**src/rtl/mem_pkg.sv**
```systemverilog
// Shared types and address checking for the MEM-stage access controller.
// The address check is shared so any block decoding data addresses agrees on "bad".
package mem_pkg;

   typedef enum logic [1:0] {IDLE, ACCESS, ERR, DONE} mem_state_t;

   localparam int unsigned MEM_BASE_ADDR = 1024;
   localparam int unsigned MEM_DEPTH     = 64;

   // 1 when addr is word-aligned and falls inside [base, base + 4*depth).
   function automatic logic mem_addr_ok(input logic [31:0] addr,
                                        input logic [31:0] base  = MEM_BASE_ADDR,
                                        input logic [31:0] depth = MEM_DEPTH);
      logic [31:0] off;
      off = addr - base;
      return (addr >= base) && (off < (depth << 2)) && (addr[1:0] == 2'b00);
   endfunction

endpackage

```
**src/rtl/wait_counter.sv**
```systemverilog
// 4-bit wait-state counter: parallel load, decrement that saturates at zero,
// and a zero flag used to end an array access.
module wait_counter (
   input  logic       clk,
   input  logic       rst,
   input  logic       load_i,
   input  logic [3:0] load_val_i,
   input  logic       dec_i,
   output logic       zero_o
);

   logic [3:0] cnt_q, cnt_d;

   always_comb begin
      cnt_d = cnt_q;
      if (load_i)
         cnt_d = load_val_i;
      else if (dec_i && cnt_q != 4'd0)
         cnt_d = cnt_q - 4'd1;
   end

   always_ff @(posedge clk or negedge rst) begin
      if (!rst) cnt_q <= '0;
      else      cnt_q <= cnt_d;
   end

   assign zero_o = (cnt_q == 4'd0);

endmodule

```
**src/rtl/mem_access_ctrl.sv**
```systemverilog
// MEM-stage front-end: byte address to word index translation, wait-stated
// access sequencing to an external array, and pipeline freeze while busy.
module mem_access_ctrl
   import mem_pkg::*;
#(
   parameter int unsigned BASE_ADDR   = MEM_BASE_ADDR,
   parameter int unsigned DEPTH       = MEM_DEPTH,
   parameter int unsigned ADDR_W      = $clog2(DEPTH),
   parameter int unsigned WAIT_CYCLES = 1
) (
   input  logic              clk,
   input  logic              rst,
   input  logic              MEM_R_EN,
   input  logic              MEM_W_EN,
   input  logic [31:0]       alu_res,
   input  logic [31:0]       rm_val,
   input  logic [31:0]       ram_rdata,
   output logic [ADDR_W-1:0] ram_addr,
   output logic [31:0]       ram_wdata,
   output logic              ram_re,
   output logic              ram_we,
   output logic              freeze,
   output logic [31:0]       rd_data,
   output logic              ready,
   output logic              addr_err
);

   mem_state_t        state_q;
   logic [ADDR_W-1:0] idx_q;
   logic [31:0]       wdata_q, rd_data_q;
   logic              st_q, ld_q, err_q;

   logic              req, addr_ok, cnt_zero;
   logic [ADDR_W-1:0] idx_d;

   assign req     = MEM_R_EN | MEM_W_EN;
   assign addr_ok = mem_addr_ok(alu_res, BASE_ADDR, DEPTH);
   assign idx_d   = ADDR_W'((alu_res - BASE_ADDR) >> 2);

   wait_counter u_wait (
      .clk        (clk),
      .rst        (rst),
      .load_i     ((state_q == IDLE) && req && addr_ok),
      .load_val_i (4'(WAIT_CYCLES)),
      .dec_i      (state_q == ACCESS),
      .zero_o     (cnt_zero)
   );

   // Both enables together are a store; only a pure load touches rd_data.
   always_ff @(posedge clk or negedge rst) begin
      if (!rst) begin
         state_q   <= IDLE;
         idx_q     <= '0;
         wdata_q   <= '0;
         st_q      <= 1'b0;
         ld_q      <= 1'b0;
         err_q     <= 1'b0;
         rd_data_q <= '0;
      end else begin
         case (state_q)
            IDLE: if (req) begin
               idx_q   <= idx_d;
               wdata_q <= rm_val;
               st_q    <= MEM_W_EN;
               ld_q    <= MEM_R_EN & ~MEM_W_EN;
               err_q   <= ~addr_ok;
               state_q <= addr_ok ? ACCESS : ERR;
            end
            ACCESS: if (cnt_zero) begin
               if (ld_q) rd_data_q <= ram_rdata;
               state_q <= DONE;
            end
            ERR: begin
               if (ld_q) rd_data_q <= '0;
               state_q <= DONE;
            end
            DONE:    state_q <= IDLE;
            default: state_q <= IDLE;
         endcase
      end
   end

   assign ram_addr  = idx_q;
   assign ram_wdata = wdata_q;
   assign ram_re    = (state_q == ACCESS) & ld_q;
   assign ram_we    = (state_q == ACCESS) & st_q & cnt_zero;
   // Reset gating keeps freeze low while rst is held even with a request present.
   assign freeze    = rst & ((state_q == IDLE) ? req
                                               : (state_q == ACCESS || state_q == ERR));
   assign rd_data   = rd_data_q;
   assign ready     = (state_q == DONE);
   assign addr_err  = (state_q == DONE) & err_q;

endmodule

```
**config.mk**
```make
export PLATFORM = ihp-sg13g2
export DESIGN_NAME = mem_access_ctrl
export DESIGN_NICKNAME = d
export VERILOG_FILES = /design/src/rtl/mem_pkg.sv /design/src/rtl/wait_counter.sv /design/src/rtl/mem_access_ctrl.sv
export SDC_FILE = /design/constraint.sdc
export NUM_CORES = 1
export LEC_CHECK = 0
export ABC_AREA = 1
export BUFFER_PORTS_ARGS = -buffer_cell sg13g2_buf_4
export CAP_MARGIN = 10
export CELL_PAD_IN_SITES_DETAIL_PLACEMENT = 0
export CELL_PAD_IN_SITES_GLOBAL_PLACEMENT = 2
export CORE_MARGIN = 24
export CORE_UTILIZATION = 33
export CTS_CLUSTER_DIAMETER = 80
export DETAILED_ROUTE_END_ITERATION = 8
export HOLD_SLACK_MARGIN = 0.08
export PLACE_DENSITY_LB_ADDON = 0.2
export SLEW_MARGIN = 20
export SYNTH_ARGS = -nofsm -noshare
export SYNTH_HDL_FRONTEND = slang
export SYNTH_HIERARCHICAL = 1
export SYNTH_SLANG_ARGS = --single-unit
```
**constraint.sdc**
```tcl
create_clock -name clk -period 2.2 [get_ports clk]
set_clock_uncertainty 0.15 [all_clocks]
set_input_delay 0.33 -clock clk [delete_from_list [all_inputs] [get_ports clk]]
set_output_delay 0.33 -clock clk [all_outputs]
set_load 0.01 [all_outputs]
```
* Word level (Yosys, flattened, before mapping)
Cells that the tools add are included.
** Word-level totals
- Bits in registers :: 79
- Bits in latches :: 0
- Memory bits (writable) :: 0
- Bits in read-only memories :: 0
- Input bits :: 100
- Output and inout bits :: 75
- Logic and storage cells :: 54
- Memories :: 0
** Cells by class
- Add/sub/neg operators :: 2
- $mul :: 0
- Div/mod/pow operators :: 0
- Order comparisons :: 2
- Equality and inequality tests :: 7
- Shift operators :: 0
- Multiplexer cells :: 11
- Bitwise logic cells :: 9
- Reductions and logical operators :: 15
** Operator list (number)
- 32-bit 2-to-1 mux :: 3
- 32-bit one-hot mux with 2 select lines :: 1
- 32-bit by 11-bit greater-or-equal comparator with 1-bit output (second input constant) :: 1
- 32-bit by 9-bit less-than comparator with 1-bit output (second input constant) :: 1
- 32-bit by 11-bit subtractor with 32-bit output (second input constant) :: 1
- 4-bit 2-to-1 mux :: 2
- 2-bit inequality test (second input constant) :: 4
- 2-bit one-hot mux with 4 select lines :: 1
- 1-bit bitwise AND :: 6
- 2-bit 2-to-1 mux :: 3
- 1-bit logical AND :: 5
- 2-bit == test (second input constant) :: 2
- 2-bit zero test :: 2
- 4-bit zero test :: 1
- 2-bit AND reduction :: 2
- 4-bit AND reduction :: 1
- 2-bit nonzero test :: 2
- 4-bit nonzero test :: 1
- 4-bit by 1-bit subtractor with 4-bit output (second input constant) :: 1
- 2-bit by 1-bit == test with 1-bit output (second input constant) :: 1
- 1-bit inverter :: 2
- 1-bit logical OR :: 1
- 1-bit 2-to-1 mux :: 1
- 1-bit OR :: 1

* Longest topological paths before layout
Gate-level depths: netlist (run 1).
- Depth after elaboration :: 7
- Mapped depth :: 13
- Gate-level depth less buffers :: 13

* Modules after synthesis
Netlist (run 1), hierarchy kept.
** Modules (own cells, without submodules)
- mem_access_ctrl :: instances 1, cells an instance 310, area each 6031.0 µm², sequential area each 3674.2 µm²
- wait_counter :: instances 1, cells an instance 38, area each 464.5 µm², sequential area each 196.0 µm²

* Least setup slack after synthesis (run 1)
Ideal clock, no wire load.
- Path kind :: in2reg
- Start point :: input alu_res[17]
- End point :: register u_wait.cnt_q[2]
- Library setup time :: 0.118 ns
- Arrival time :: 1.096 ns
- Data required time :: 1.932 ns
- Path slack :: 0.836 ns
- Stages :: 11
- Buffers on the path :: 0
- Cell sequence :: nor2_1 -> nand2_1 -> nor3_1 -> nand3_1 -> nor2b_1 -> inv_2 -> nand2_1 -> nor2_1 -> nor2b_1 -> nand2_1 -> nand2_1
** Between the ends
- Longest elaborated chain between the ends :: 6
- Elaborated cells on any way between the ends :: 8
- Classes of those cells :: 1 x add/sub; 2 x order compare; 1 x mux; 4 x reduce/logical
** RTL lines
- start: declaration :: line mem_access_ctrl.sv:15 : input logic [31:0] alu_res,
- 32-bit by 11-bit subtractor with 32-bit output
- 32-bit by 9-bit less-than comparator with 1-bit output :: line mem_pkg.sv:16 : return (addr >= base) && (off < (depth << 2)) && (addr[1:0] == 2'b00);
- 1-bit logical AND * (2 in a row) :: line mem_pkg.sv:16
- 1-bit logical AND * :: line mem_access_ctrl.sv:43 : .load_i ((state_q == IDLE) && req && addr_ok),
- 4-bit 2-to-1 mux / 2-bit nonzero test (equally long branches)
- end signal: assignment :: line wait_counter.sv:24 : else cnt_q <= cnt_d;
- end: declaration :: line wait_counter.sv:12 : logic [3:0] cnt_q, cnt_d;
Every way passes the cells marked *; elsewhere a longest branch is shown, timed or not.
A chain may end at the register's enable or synchronous reset.

* Worst setup path in the final report (run 1)
- Start point :: input MEM_W_EN
- End point :: output freeze
** Between the ends
- Longest elaborated chain between the ends :: 3
** RTL lines
- start: declaration :: line mem_access_ctrl.sv:14 : input logic MEM_W_EN,
- 1-bit OR :: line mem_access_ctrl.sv:36 : assign req = MEM_R_EN | MEM_W_EN;
- 1-bit 2-to-1 mux :: line mem_access_ctrl.sv:88 : assign freeze = rst & ((state_q == IDLE) ? req
- 1-bit bitwise AND :: line mem_access_ctrl.sv:88
- end: declaration :: line mem_access_ctrl.sv:22 : output logic freeze,
Every way passes these cells.

==> results of run 1 <==
[layout by cell type, fill, tap and decap left out]
cell type             instances
sg13g2_tiehi                  1
sg13g2_buf_16                16
sg13g2_nor2_2                 3
sg13g2_nand4_1               32
sg13g2_o21ai_1               36
sg13g2_nor3_2                 1
sg13g2_mux2_1                38
sg13g2_inv_1                 51
sg13g2_buf_2                  3
sg13g2_dfrbpq_1              79
sg13g2_nand2_1               29
sg13g2_nor3_1                 2
sg13g2_nand2_2                4
sg13g2_dlygate4sd3_1         70
sg13g2_or2_1                  2
sg13g2_nor2_1                29
sg13g2_inv_2                  1
sg13g2_buf_1                 33
sg13g2_a21oi_1                2
sg13g2_and2_1                 2
sg13g2_nand3_1                9
sg13g2_nor2b_1                6
sg13g2_buf_8                  1
sg13g2_tielo                  3
sg13g2_nand2b_1               3
sg13g2_a22oi_1                1
sg13g2_buf_4                174
[kinds of logic (layout without fill, tap and decap cells)]
| group | Yosys count | count (layout) |
|---|---|---|
| other | 2 | 4 |
| multiplexers | 38 | 38 |
| buffers and inverters | 68 | 349 |
| AO/OA/AOI/OAI | 39 | 39 |
| AND/OR/NAND/NOR | 122 | 122 |
| flip-flops | 79 | 79 |
[state kept, by name (all words and copies together) (netlist names)]
signal,flops
ram_wdata,32
err_q,1
ld_q,1
ram_addr,6
rd_data,32
st_q,1
state_q,2
u_wait/cnt_q,4
[routing by layer]
| layer | wire [um] | GRT usage |
|---|---|---|
| Metal2 | 11000 | 0.186 |
| Metal3 | 7290 | 0.0985 |
| Metal4 | 58 | 0 |
| Metal5 | 0 | 0 |
[per-stage QoR]
stage / hold WS [ns] / total power [mW]
2_1_floorplan: 0.125 / 4.04
3_3_place_gp: 0.137 / 5.14
3_5_place_dp: 0.139 / 5.14
4_1_cts: 0.0815 / 6.80
5_1_grt: 0.0803 / 7.08
6_report: 0.0940 / 6.75
[power by group]
group	switching [mW]	internal (mW)	total, mW
clock	0.458	1.09	1.54
combinational	0.937	1.20	2.14
sequential	0.228	2.84	3.07
[cell type report]
| type | count | share of cell area |
|---|---|---|
| repair buffers | 280 | 0.358 |
| flip-flops and latches | 79 | 0.352 |
| multi-input cells | 199 | 0.193 |
| clock buffers | 17 | 0.0682 |
| inverters | 51 | 0.0254 |
| tie cells | 4 | 0.00264 |
| clock inverters | 1 | 0.000495 |
[repair_timing]
action / CTS / global route
hold buffers: 55 / 15
setup buffers: 0 / 0
hold endpoints to repair: 55 / 15
[worst max-delay path: stages]
cell,delay [ns]
sg13g2_dlygate4sd3_1,0.36
sg13g2_buf_4,0.08
sg13g2_or2_1,0.11
sg13g2_nand2_2,0.09
sg13g2_nand3_1,0.18
sg13g2_nand2_1,0.07
sg13g2_inv_1,0.04
sg13g2_buf_4,0.08
[final timing paths]
kind | start | endpoint | cells after the start | slack (ns)
max | MEM_W_EN | freeze | 8 | 0.38
min | ram_rdata[5] | rd_data[5] | 3 | 0.09
max reg2reg | state_q[1] | ram_wdata[25] | 6 | 0.67
min reg2reg | u_wait/cnt_q[2] | u_wait/cnt_q[2] | 2 | 0.15
max in group asynchronous | rst | rd_data[5] | 5 | 0.81
min in group asynchronous | rst | ram_wdata[3] | 2 | 0.46
==> results, run 1 <==
- The horizontal extent of the die is 188 um.
- The initial DRC count is 176.
- The die covers 35,500 um2.
- The areal power density over the cells is 614 nW/um2.
- The largest net degree at the start of global routing is 17.
- Detailed routing inserted a total of 3,279 vias.
- The achievable frequency is 0.549 GHz.
- The total placed cells including tap cells is 543.
- The kind of capture point of the worst setup path is an output port.
- The wire length of the first global-routing pass is 26.7 mm.
- CTS built an H-tree with a depth of 4.
- The multi-input combinational cells in the finished layout cover a total of 2120 um2.
- Of the total synthesized cell area, the portion taken by XOR and XNOR cells is 0.
- The max-fanout violation count is 1.
- The clock transition at the registers of the reported paths is 0.03 ns.
- STA puts the critical path data arrival time at 1.34 ns.
- The remaining number of nets flagged by the antenna check after routing is 0.
- The biggest fanout along the worst timing path is 7.
- Of the post-synthesis cell area, the dominant cell type holds 0.596.
- The initial antenna violation count is 0.
- The routed length per placed instance is 29.1 um.
- At the end of the flow the core is filled with cells to 0.576.
- Excluding fillers, the count of instances in the completed layout stands at 631.
- The number of distinct library cell variants in the gate-level netlist after synthesis is 25.
- The buffer cell driving the clock tree root is sg13g2_buf_8.
- The area fraction in and, or, nand and nor cells after synthesis is 0.166.
- Dividing the final minimum period by the clock period gives 0.829.
- The fraction of the mapped netlist area in compound gates is 0.0547.
- The warning count from the yosys run is 4.
- Counting every sink on the clock net gives 79.
- The via count of the first global-routing pass is 3,543.
- The total grt overflow is 0.
- The clock buffer count from CTS is 17.
- Data on the critical path is required at its endpoint by 1.72 ns.
- The antenna diode count is 0.
- A synthesized cell averages 18.7 um2.
- Setup violations remaining at the end of the flow were counted as 0.
- The final count of pins violating max slew is 0.
- For the pin with the worst max-slew slack, the measured transition is 0.322 ns.
- For this run, the register share of the synthesized area comes to 0.596.
- Setup total negative slack on the finished layout was measured at 0 ns.
- 175 I/O pins were placed.
- The total area of sequential cells is 3870 um2.
- The worst setup path is launched from a primary input.
- The run finished, with violations left.
- The count of final hold-check violations is 0.
- For this floorplan the total number of well-tap instances is 0.
- The net total in the final layout is 732.
- The setup slack after layout is 0.377 ns.
- The portion of synthesized area spent on multiplexers is 0.106.
- The tool flagged a number of max-cap violations equal to 0.
- Summed over all cells, the static leakage comes to 622 nW.
- The post-cts sizing count is 0.
- By area, the combinational part of the netlist is dominated by simple AND/OR/NAND/NOR gates.
- The area growth from synthesis to layout is 69.2%.
- The worst hold path belongs to the class primary input to flop.
- The critical path is of the primary input to output port type.
- The synthesized design spends more area on one cell type than any other, namely sg13g2_dfrbpq_1.
- The count of mapped cells out of synthesis is 348.
- Clock latency on the worst-skew pair, taken at its later pin, is 0.28 ns.
- TritonCTS built the clock tree.
- Ranked by total cell area, the synthesized netlist is headed by sg13g2_dfrbpq_1 60%, sg13g2_mux2_1 11%, sg13g2_nand4_1 5.4%, sg13g2_o21ai_1 5.0%, sg13g2_inv_1 4.2%.
- Setup repair after global routing left no endpoint under its margin.
- The floorplan has 36 rows.
- The worst supply voltage drop on vdd is 5440 uV.
- The post-place instance area is 9100 um2.
- OpenSTA, run right after detailed placement, puts the worst setup slack at 0.530 ns.
- Measured against its own limit, the worst slew margin works out to 0.871.
- The total routing usage reported by global routing is 0.0686.
- The HPWL after detailed placement is 14.4 mm.
- The weighted congestion at the end of routability-driven global placement is 0.555.
- The clock period could shrink to 1.82 ns.
- The detailed-route vias per instance is 5.20.
- The count of port buffers added during placement is 174.
- In the post-synthesis netlist, the cell with the most instances is sg13g2_dfrbpq_1.
- After floorplanning, the core was sized to cover 19,100 um2.
- The initial utilization of the core area, before any placement, comes to 0.341.
- The netlist area before placement is 6500 um2.
- The clock passes through at most 2 buffers.
- The main flop type after synthesis is sg13g2_dfrbpq_1.
- The final reports fail on fanout limit.
- After synthesis, the most frequently instantiated cells are 79 x sg13g2_dfrbpq_1, 50 x sg13g2_inv_1, 38 x sg13g2_mux2_1.
- Fill cells in the final layout number 974.
- In this run, synthesis produced a sequential element count of 79.
- Summed over all layers, the routed wires come to 18.3 mm.
- The layout cell share with drive strength beyond 1 is 0.322.
- The number of remaining DRC errors is 0.
- Summing all non-filler instances in the final layout gives an area of 11,000 um2.
- The count of TritonRoute iterations in the first routing pass is 4.
- Measured along the y axis, the die boundary spans 188 um.
No activity file was read; power rests on OpenSTA's default activity.
==> inputs of run 2 (changes only) <==
--- a/config.mk
+++ b/config.mk
@@ -11,7 +11,7 @@
 export CELL_PAD_IN_SITES_DETAIL_PLACEMENT = 0
 export CELL_PAD_IN_SITES_GLOBAL_PLACEMENT = 2
 export CORE_MARGIN = 24
-export CORE_UTILIZATION = 33
+export CORE_UTILIZATION = 28
 export CTS_CLUSTER_DIAMETER = 80
 export DETAILED_ROUTE_END_ITERATION = 8
 export HOLD_SLACK_MARGIN = 0.08
==> constraint.sdc (replaced) <==
create_clock -name clk -period 1.65 [get_ports clk]
set_clock_uncertainty 0.15 [all_clocks]
set_input_delay 0.2475 -clock clk [delete_from_list [all_inputs] [get_ports clk]]
set_output_delay 0.2475 -clock clk [all_outputs]
set_load 0.01 [all_outputs]
==> run 2 against run 1 <==
- the flow still finishes with violations (fanout limit)
- first-iteration DRC count down 22%
- routed wire length up 3.3%
- sequential power up 33%
- worst setup slack worse by 0.26 ns
- utilization down 8.1 points
- clock power up 34%
- hold slack better by 0.052 ns
- final cell count up 1.6%
- global-route usage down 0.47 points
- critical path type unchanged
- largest power group unchanged
- highest routed layer unchanged
==> results, run 2 (synthesized netlist as in run 1, its figures left out) <==
- The clock network power share is 0.229 (about the same).
- The number of H-tree levels is 4 (unchanged).
- The via count of the first global-routing pass is 3,763 (+6.2%).
- The horizontal extent of the die is 200 um (+6.4%).
- The worst supply voltage drop on vdd is 6330 uV (+16%).
- Traced cell by cell, the critical path runs through dlygate4sd3_1 -> buf_4 -> or2_1 -> nand2_2 -> nand3_1 -> nand2_1 -> inv_1 -> buf_4.
- The Metal4 demand-to-capacity share in global routing is 0.000556 (+0.000556).
- By instance count, the cell type seen most on the critical path is sg13g2_buf_4.
- The achievable frequency is 0.652 GHz.
- The setup path with the least slack is of type primary input to output port.
- Among all stages on the critical path, the largest delay is contributed by sg13g2_dlygate4sd3_1.
- The number of remaining DRC errors is 0 (unchanged).
- Metal2 is the most crowded layer.
- The worst slack after detailed placement is 0.136 ns (-0.395 ns).
- The die span in y is 200 um (+6.4%).
- The clock buffer count from CTS is 17 (unchanged).
- The flow ran to the end, but the final reports show violations.
- The half-perimeter wire length of the detailed placement result was 15.0 mm (+4.5%).
- The largest stage delay on the critical path is 0.37 ns (about the same).
- STA classifies the critical path endpoint as an output port.
- The count of port buffers added during placement is 174 (unchanged).
- The buffers plus inverters on the worst setup path came to 4 (unchanged).
- The weighted congestion at the end of routability-driven global placement is 0.562 (+1.2%).
- The post-cts sizing count is 0 (unchanged).
- The share of total power consumed by net switching was 0.240 (about the same).
- The final count of pins violating max slew is 0 (unchanged).
- The critical path data required time is 1.25 ns (-0.47 ns).
- The net total in the final layout is 742 (+1.4%).
- The layout cell share with drive strength beyond 1 came to 0.321 (-0.000339).
- The switching power total is 2.17 mW (+34%).
- The initial core utilization is 0.290 (-0.0510).
- The footprint of the multi-input gates was 2120 um2 (unchanged).
- The largest net degree at the start of global routing came to 17 (unchanged).
- The total length of routed Metal4 wires is 187 um (+220%).
- The clock network latency to the later pin of the worst-skew pair is 0.29 ns (about the same).
- The overall die area came to 40,100 um2 (+13%).
- The leakage dissipation is 816 nW (+31%).
- The total area of sequential cells came to 3870 um2 (unchanged).
- The critical path data arrival time is 1.14 ns (-0.20 ns).
- The buffer cell driving the clock tree root is sg13g2_buf_8.
- The total placed cells including tap cells was 549 (+1.1%).
- The post-route clock period utilization is 0.929.
- The count of non-filler cells in the finished layout came to 641 (+1.6%).
- The max-fanout violation count was 1 (unchanged).
- The portion of total power attributed to combinational logic is 0.321 (+0.004).
- The register share of total power is 0.451 (-0.003).
- The final design instance area without fill was 11,100 um2 (+1.1%).
- The largest delay contributor family on the critical path is buffers and inverters.
- The clock transition at the registers of the reported paths came to 0.03 ns (about the same).
- The routed length per placed instance came to 29.5 um (+1.7%).
- The wire length of the first global-routing pass is 27.9 mm (+4.5%).
- The Metal3 routing resource usage after global routing is 0.0947 (-0.00374).
- The Metal2 usage in global routing is 0.168 (-0.0175).
- The initial DRC count is 138 (-22%).
- The total detailed-routing wirelength is 18.9 mm (+3.3%).
- The minimum period implied by the final worst setup slack is 1.53 ns.
- The final count of negative-setup-slack endpoints is 0 (unchanged).
- The biggest fanout along the worst timing path is 3 (-4).
- The final-layout fill cell count is 1,274 (+31%).
- The pin slew with the least headroom to its limit is 0.245 ns (-0.0770 ns).
- The library cell used most frequently in the layout, excluding fill and tap cells, is sg13g2_buf_4.
- The detailed-route vias per instance was 5.25 (+1.1%).
- STA classifies the critical path startpoint as a primary input.
- The class of the tightest hold or removal check is flop to flop.
- Relative to the synthesized area, the layout overhead comes to 71.0%.
- The remaining number of nets flagged by the antenna check after routing is 0 (unchanged).
- The total grt overflow is 0 (unchanged).
- The initial antenna violation count was 0 (unchanged).
- The count of TritonRoute iterations in the first routing pass is 4 (unchanged).
- Setup repair after global routing left no endpoint under its margin.
- The post-place instance area is 9160 um2 (+0.66%).
- The setup slack after layout came to 0.117 ns (-0.260 ns).
- The register-to-register setup slack is 0.24 ns (-0.43 ns).
- Leaving out fill and tap cells, the most frequent cells in the layout are 176 x sg13g2_buf_4, 79 x sg13g2_dfrbpq_1, 73 x sg13g2_dlygate4sd3_1.
- The normalized max-slew margin is 0.902 (+0.0307).
- The count of final hold-check violations was 0 (unchanged).
- The total routed wire length on the Metal2 layer was 10.9 mm (-0.47%).
- The antenna diode count is 0 (unchanged).
- The total negative slack was 0 ns (unchanged).
- The total routing usage reported by global routing came to 0.0638 (-0.00474).
- The sum of Metal3 wire segment lengths after detailed routing is 7.81 mm (+7.1%).
- The checks that failed: fanout limit.
- The tap cell count is 0 (unchanged).
- The internal power contribution is 6.87 mW (+34%).
- The number of I/O pins is 175 (unchanged).
- The number of rows created at floorplan came to 39 (+8.3%).
- The post-layout utilization of the core came to 0.495 (-0.0811).
- The areal power density over the cells came to 814 nW/um2 (+33%).
- TritonCTS built the clock tree.
- The core box area came to 22,400 um2 (+18%).
- The clock sink count came to 79 (unchanged).
- The number of maximum-capacitance constraint violations is 0 (unchanged).
- The deepest clock path buffer count is 2 (unchanged).
- The total vias in the final route is 3,366 (+2.7%).
run 2: cell count changes in the layout (fill, tap and decap cells not counted), sizes merged:
cell,delta
buf,+7
dlygate4sd3,+3
run 2: tightest hold or removal path, cell delays in order, from the launching register on:
cell and delay, ns:
sg13g2_dfrbpq_1 0.17, sg13g2_nand3_1 0.04, sg13g2_nand2_1 0.04
run 2: area by class of cell:
cell class | instances | share of cell area
repair buffers | 290 | 0.365
flip-flops and latches | 79 | 0.348
multi-input cells | 199 | 0.191
clock buffers | 17 | 0.0675
inverters | 51 | 0.0252
tie cells | 4 | 0.00261
clock inverters | 1 | 0.000490
run 2: routing by layer:
layer / part of all wire / vias up
Metal1: - / 1806
Metal2: 0.58 / 1525
Metal3: 0.41 / 35
Metal4: 0.0099 / 0
Metal5: 0 / -
run 2: repair_timing:
| action | 4_1_cts | 5_1_grt |
|---|---|---|
| endpoints found under the setup margin | 0 | 1 |
| setup buffers | 0 | 1 |
| hold buffers | 73 | 0 |
| endpoints found under the hold margin | 75 | 0 |
run 2: path summary, 6_finish.rpt:
check	endpoint	startpoint	cells after the start
worst max-delay path	freeze	MEM_W_EN	8
worst min-delay path	u_wait/cnt_q[2]	u_wait/cnt_q[2]	2
worst max register to register	rd_data[31]	u_wait/cnt_q[0]	9
worst min register to register	u_wait/cnt_q[2]	u_wait/cnt_q[2]	2
max in group asynchronous	rd_data[18]	rst	4
min in group asynchronous	rd_data[4]	rst	2
run 2: stage by stage:
step / hold WS, ns / power [mW]
after global placement: 0.140 / 6.90
after CTS: 0.148 / 9.15
after global routing: 0.167 / 9.51
after floorplan: 0.125 / 5.39
final: 0.146 / 9.04
after detailed placement: 0.139 / 6.91
run 2: power by group through the flow:
stage          logic (mW)  registers, mW  clock network (mW)
6_report             2.90           4.08                2.07
5_1_grt              3.18           4.15                2.18
4_1_cts              2.95           4.09                2.10
3_5_place_dp         2.81           4.11                   0
3_3_place_gp         2.81           4.09                   0
2_1_floorplan        1.21           4.19                   0
==> inputs of run 3 (changes only) <==
--- a/config.mk
+++ b/config.mk
@@ -19,5 +19,4 @@
 export SLEW_MARGIN = 20
 export SYNTH_ARGS = -nofsm -noshare
 export SYNTH_HDL_FRONTEND = slang
-export SYNTH_HIERARCHICAL = 1
 export SYNTH_SLANG_ARGS = --single-unit
==> run 3 against run 2 <==
- the flow still finishes with violations (fanout limit)
- worst setup slack better by 0.063 ns
- critical path type unchanged
- clock power about the same
- highest routed layer unchanged
- utilization up 0.30 points
- die area down 2.5%
- hold slack worse by 0.037 ns
- sequential share of layout area up 1.3 points
- synthesized cell count down 14%
- via count down 14%
- routed wire length down 11%
- first-iteration DRC count down 38%
- global-route usage down 0.63 points
- sequential power up 4%
==> results, run 3 <==
- The routed length per placed instance is 28.4 um (-3.8%).
- The worst setup path is launched from a primary input.
- The area share of the largest cell type after synthesis is 0.616 (+0.0200).
- The top cell types in the final layout, fill and taps aside, are 174 x sg13g2_buf_4, 79 x sg13g2_dfrbpq_1, 73 x sg13g2_dlygate4sd3_1.
- The startpoint of the lowest-slack hold path is alu_res[0].
- The antenna diode count is 0 (unchanged).
- The overall die area is 39,100 um2 (-2.5%).
- The initial antenna violation count is 0 (unchanged).
- The kind of capture point of the worst setup path is an output port.
- The wire length of the first global-routing pass is 24.4 mm (-13%).
- The origin of the worst setup path is MEM_W_EN.
- The number of nets in the synthesized netlist is 401.
- The most common cell after layout, fill and taps aside is sg13g2_buf_4.
- The total detailed-routing wirelength is 16.8 mm (-11%).
- The count of final hold-check violations was 0 (unchanged).
- The clock buffer count from CTS is 17 (unchanged).
- The half-perimeter wire length of the detailed placement result came to 13.4 mm (-11%).
- The final count of pins violating max slew is 0 (unchanged).
- The minimum period implied by the final worst setup slack is 1.47 ns (-0.0626 ns).
- The power after layout was 9.20 mW (+1.8%).
- The critical path data arrival time is 1.07 ns (-0.07 ns).
- The largest net degree at the start of global routing is 17 (unchanged).
- The count of TritonRoute iterations in the first routing pass was 4 (unchanged).
- The initial DRC count is 85 (-38%).
- The number of I/O pins came to 175 (unchanged).
- The total grt overflow is 0 (unchanged).
- The clock network latency to the later pin of the worst-skew pair came to 0.28 ns (about the same).
- By count the netlist is led by 79 x sg13g2_dfrbpq_1, 42 x sg13g2_inv_1, 38 x sg13g2_mux2_1.
- The layout cell share with drive strength beyond 1 is 0.347 (+0.0261).
- The total routed wire length on the Metal2 layer is 8.54 mm (-22%).
- In this run the critical register-to-register path is launched from state_q[0].
- The count of mapped cells out of synthesis is 301 (-14%).
- The post-synthesis average cell area is 20.9 um2 (+12%).
- The leakage dissipation is 796 nW (-2.4%).
- The main flop type after synthesis is sg13g2_dfrbpq_1.
- The areal power density over the cells is 859 nW/um2 (+5.5%).
- The post-route clock period utilization is 0.891 (-0.0379).
- The flip-flop and latch count after synthesis is 79 (unchanged).
- The dominant cell by count in the synthesized netlist is sg13g2_dfrbpq_1.
- Setup repair after global routing left no endpoint under its margin.
- The number of H-tree levels is 4 (unchanged).
- The biggest fanout along the worst timing path is 3 (unchanged).
- The cell type contributing the most total cell area after synthesis is sg13g2_dfrbpq_1.
- The post-layout utilization of the core is 0.498 (+0.00296).
- The classification of the worst setup path is primary input to output port.
- The post-cts sizing count is 0 (unchanged).
- The netlist area before placement is 6290 um2 (-3.2%).
- The die span in y was 198 um (-1.2%).
- The total routing usage reported by global routing is 0.0576 (-0.00627).
- The total negative slack is 0 ns (unchanged).
- The final count of negative-setup-slack endpoints is 0 (unchanged).
- The number of maximum-capacitance constraint violations came to 0 (unchanged).
- The clock sink count is 79 (unchanged).
- The clock transition at the registers of the reported paths is 0.03 ns (about the same).
- The max-fanout violation count is 1 (unchanged).
- The run finished, with violations left.
- The largest stage delay on the critical path was 0.37 ns (about the same).
- By area the synthesized netlist is led by sg13g2_dfrbpq_1 62%, sg13g2_mux2_1 11%, sg13g2_o21ai_1 5.2%, sg13g2_nand3_1 5.1%, sg13g2_inv_1 3.6%.
- The total length of routed Metal4 wires is 42 um (-78%).
- The deepest clock path buffer count was 2 (unchanged).
- Traced cell by cell, the critical path runs through dlygate4sd3_1 -> buf_4 -> inv_1 -> nand3_1 -> nand3_1 -> inv_1 -> buf_4.
- The detailed-route vias per instance was 4.93 (-6.1%).
- The core box area came to 21,500 um2 (-4.1%).
- The critical path data required time is 1.25 ns (about the same).
- The buffer cell driving the clock tree root is sg13g2_buf_8.
- The number of distinct library cell variants in the gate-level netlist after synthesis came to 25 (unchanged).
- The sum of Metal3 wire segment lengths after detailed routing is 8.18 mm (+4.7%).
- The worst supply voltage drop on vdd is 7110 uV (+12%).
- The via count of the first global-routing pass is 3,341 (-11%).
- The area growth from synthesis to layout is 70.5%.
- The normalized max-slew margin is 0.912 (+0.0101).
- The tap cell count is 0 (unchanged).
- The warning count from the yosys run came to 1 (-3).
- The horizontal extent of the die came to 198 um (-1.2%).
- The net total in the final layout came to 691 (-6.9%).
- The pin slew with the least headroom to its limit came to 0.220 ns (-0.0252 ns).
- The remaining number of nets flagged by the antenna check after routing came to 0 (unchanged).
- The final reports fail on fanout limit.
- The proportion of synthesized chip area in sequential cells came to 0.616 (+0.0200).
- The slowest stage of the critical path belongs to the cell sg13g2_dlygate4sd3_1.
- The worst hold path belongs to the class primary input to flop.
- The achievable frequency is 0.680 GHz (+4.3%).
- TritonCTS built the clock tree.
- The count of port buffers added during placement is 174 (unchanged).
- The number of rows created at floorplan is 38 (-2.6%).
- The number of remaining DRC errors is 0 (unchanged).
- The weighted congestion at the end of routability-driven global placement is 0.560 (-0.30%).
- The total vias in the final route is 2,908 (-14%).
- The initial core utilization came to 0.292 (+0.00260).
## run 3: where the power goes
part / total [mW] / switching [mW] / internal [mW]
clock network: 2.06 / 0.613 / 1.45
registers: 4.23 / 0.340 / 3.89
logic: 2.91 / 1.19 / 1.72
## run 3: cell families after synthesis
logic type,after synthesis,share of synthesized area
multiplexers,38,0.110
buffers and inverters,58,0.0953
XOR/XNOR,3,0.00693
AO/OA/AOI/OAI,40,0.0580
flip-flops,79,0.616
AND/OR/NAND/NOR,83,0.114
## run 3: worst max-delay path: cells and delay by family
| family | cells | cell delay (ns) |
|---|---|---|
| buffers and inverters | 5 | 0.61 |
| AND/OR/NAND/NOR | 2 | 0.22 |
## run 3: final cells by class
cell class	count	area, um2
fill	1158	10800
timing repair buffer	286	4040
sequential	79	3870
multi-input combinational	164	1820
clock buffer	17	749
inverter	43	236
clock inverter	1	5.44
## run 3: what timing repair did
action | CTS | global route
setup buffers | 0 | 0
hold buffers | 73 | 0
endpoints found under the hold margin | 72 | 0
## run 3: path summary, 6_finish.rpt
kind | endpoint | slack [ns] | cells after the start
max | freeze | 0.18 | 7
min | state_q[0] | 0.11 | 4
max reg2reg | rd_data[3] | 0.28 | 9
min reg2reg | st_q | 0.14 | 2
max in group asynchronous | rd_data[0] | 0.84 | 3
min in group asynchronous | ram_wdata[21] | 0.19 | 2
## run 3: per-layer routing
layer / up-vias / global-route usage / part of all wire
Metal1: 1633 / - / -
Metal2: 1267 / 0.129 / 0.51
Metal3: 8 / 0.103 / 0.49
Metal4: 0 / 0 / 0.0025
Metal5: - / 0 / 0
## run 3: per-stage QoR
| stage | hold WS (ns) | instance area [um2] | cells | setup WS [ns] |
|---|---|---|---|---|
| final | 0.109 | 10700 | 590 | 0.179 |
| after floorplan | 0.118 | 6290 | 301 | 0.553 |
| after detailed placement | 0.138 | 8770 | 499 | 0.266 |
| after CTS | 0.107 | 10700 | 590 | 0.148 |
| after global routing | 0.133 | 10700 | 590 | 0.0951 |
| after global placement | 0.140 | 8770 | 499 | 0.325 |
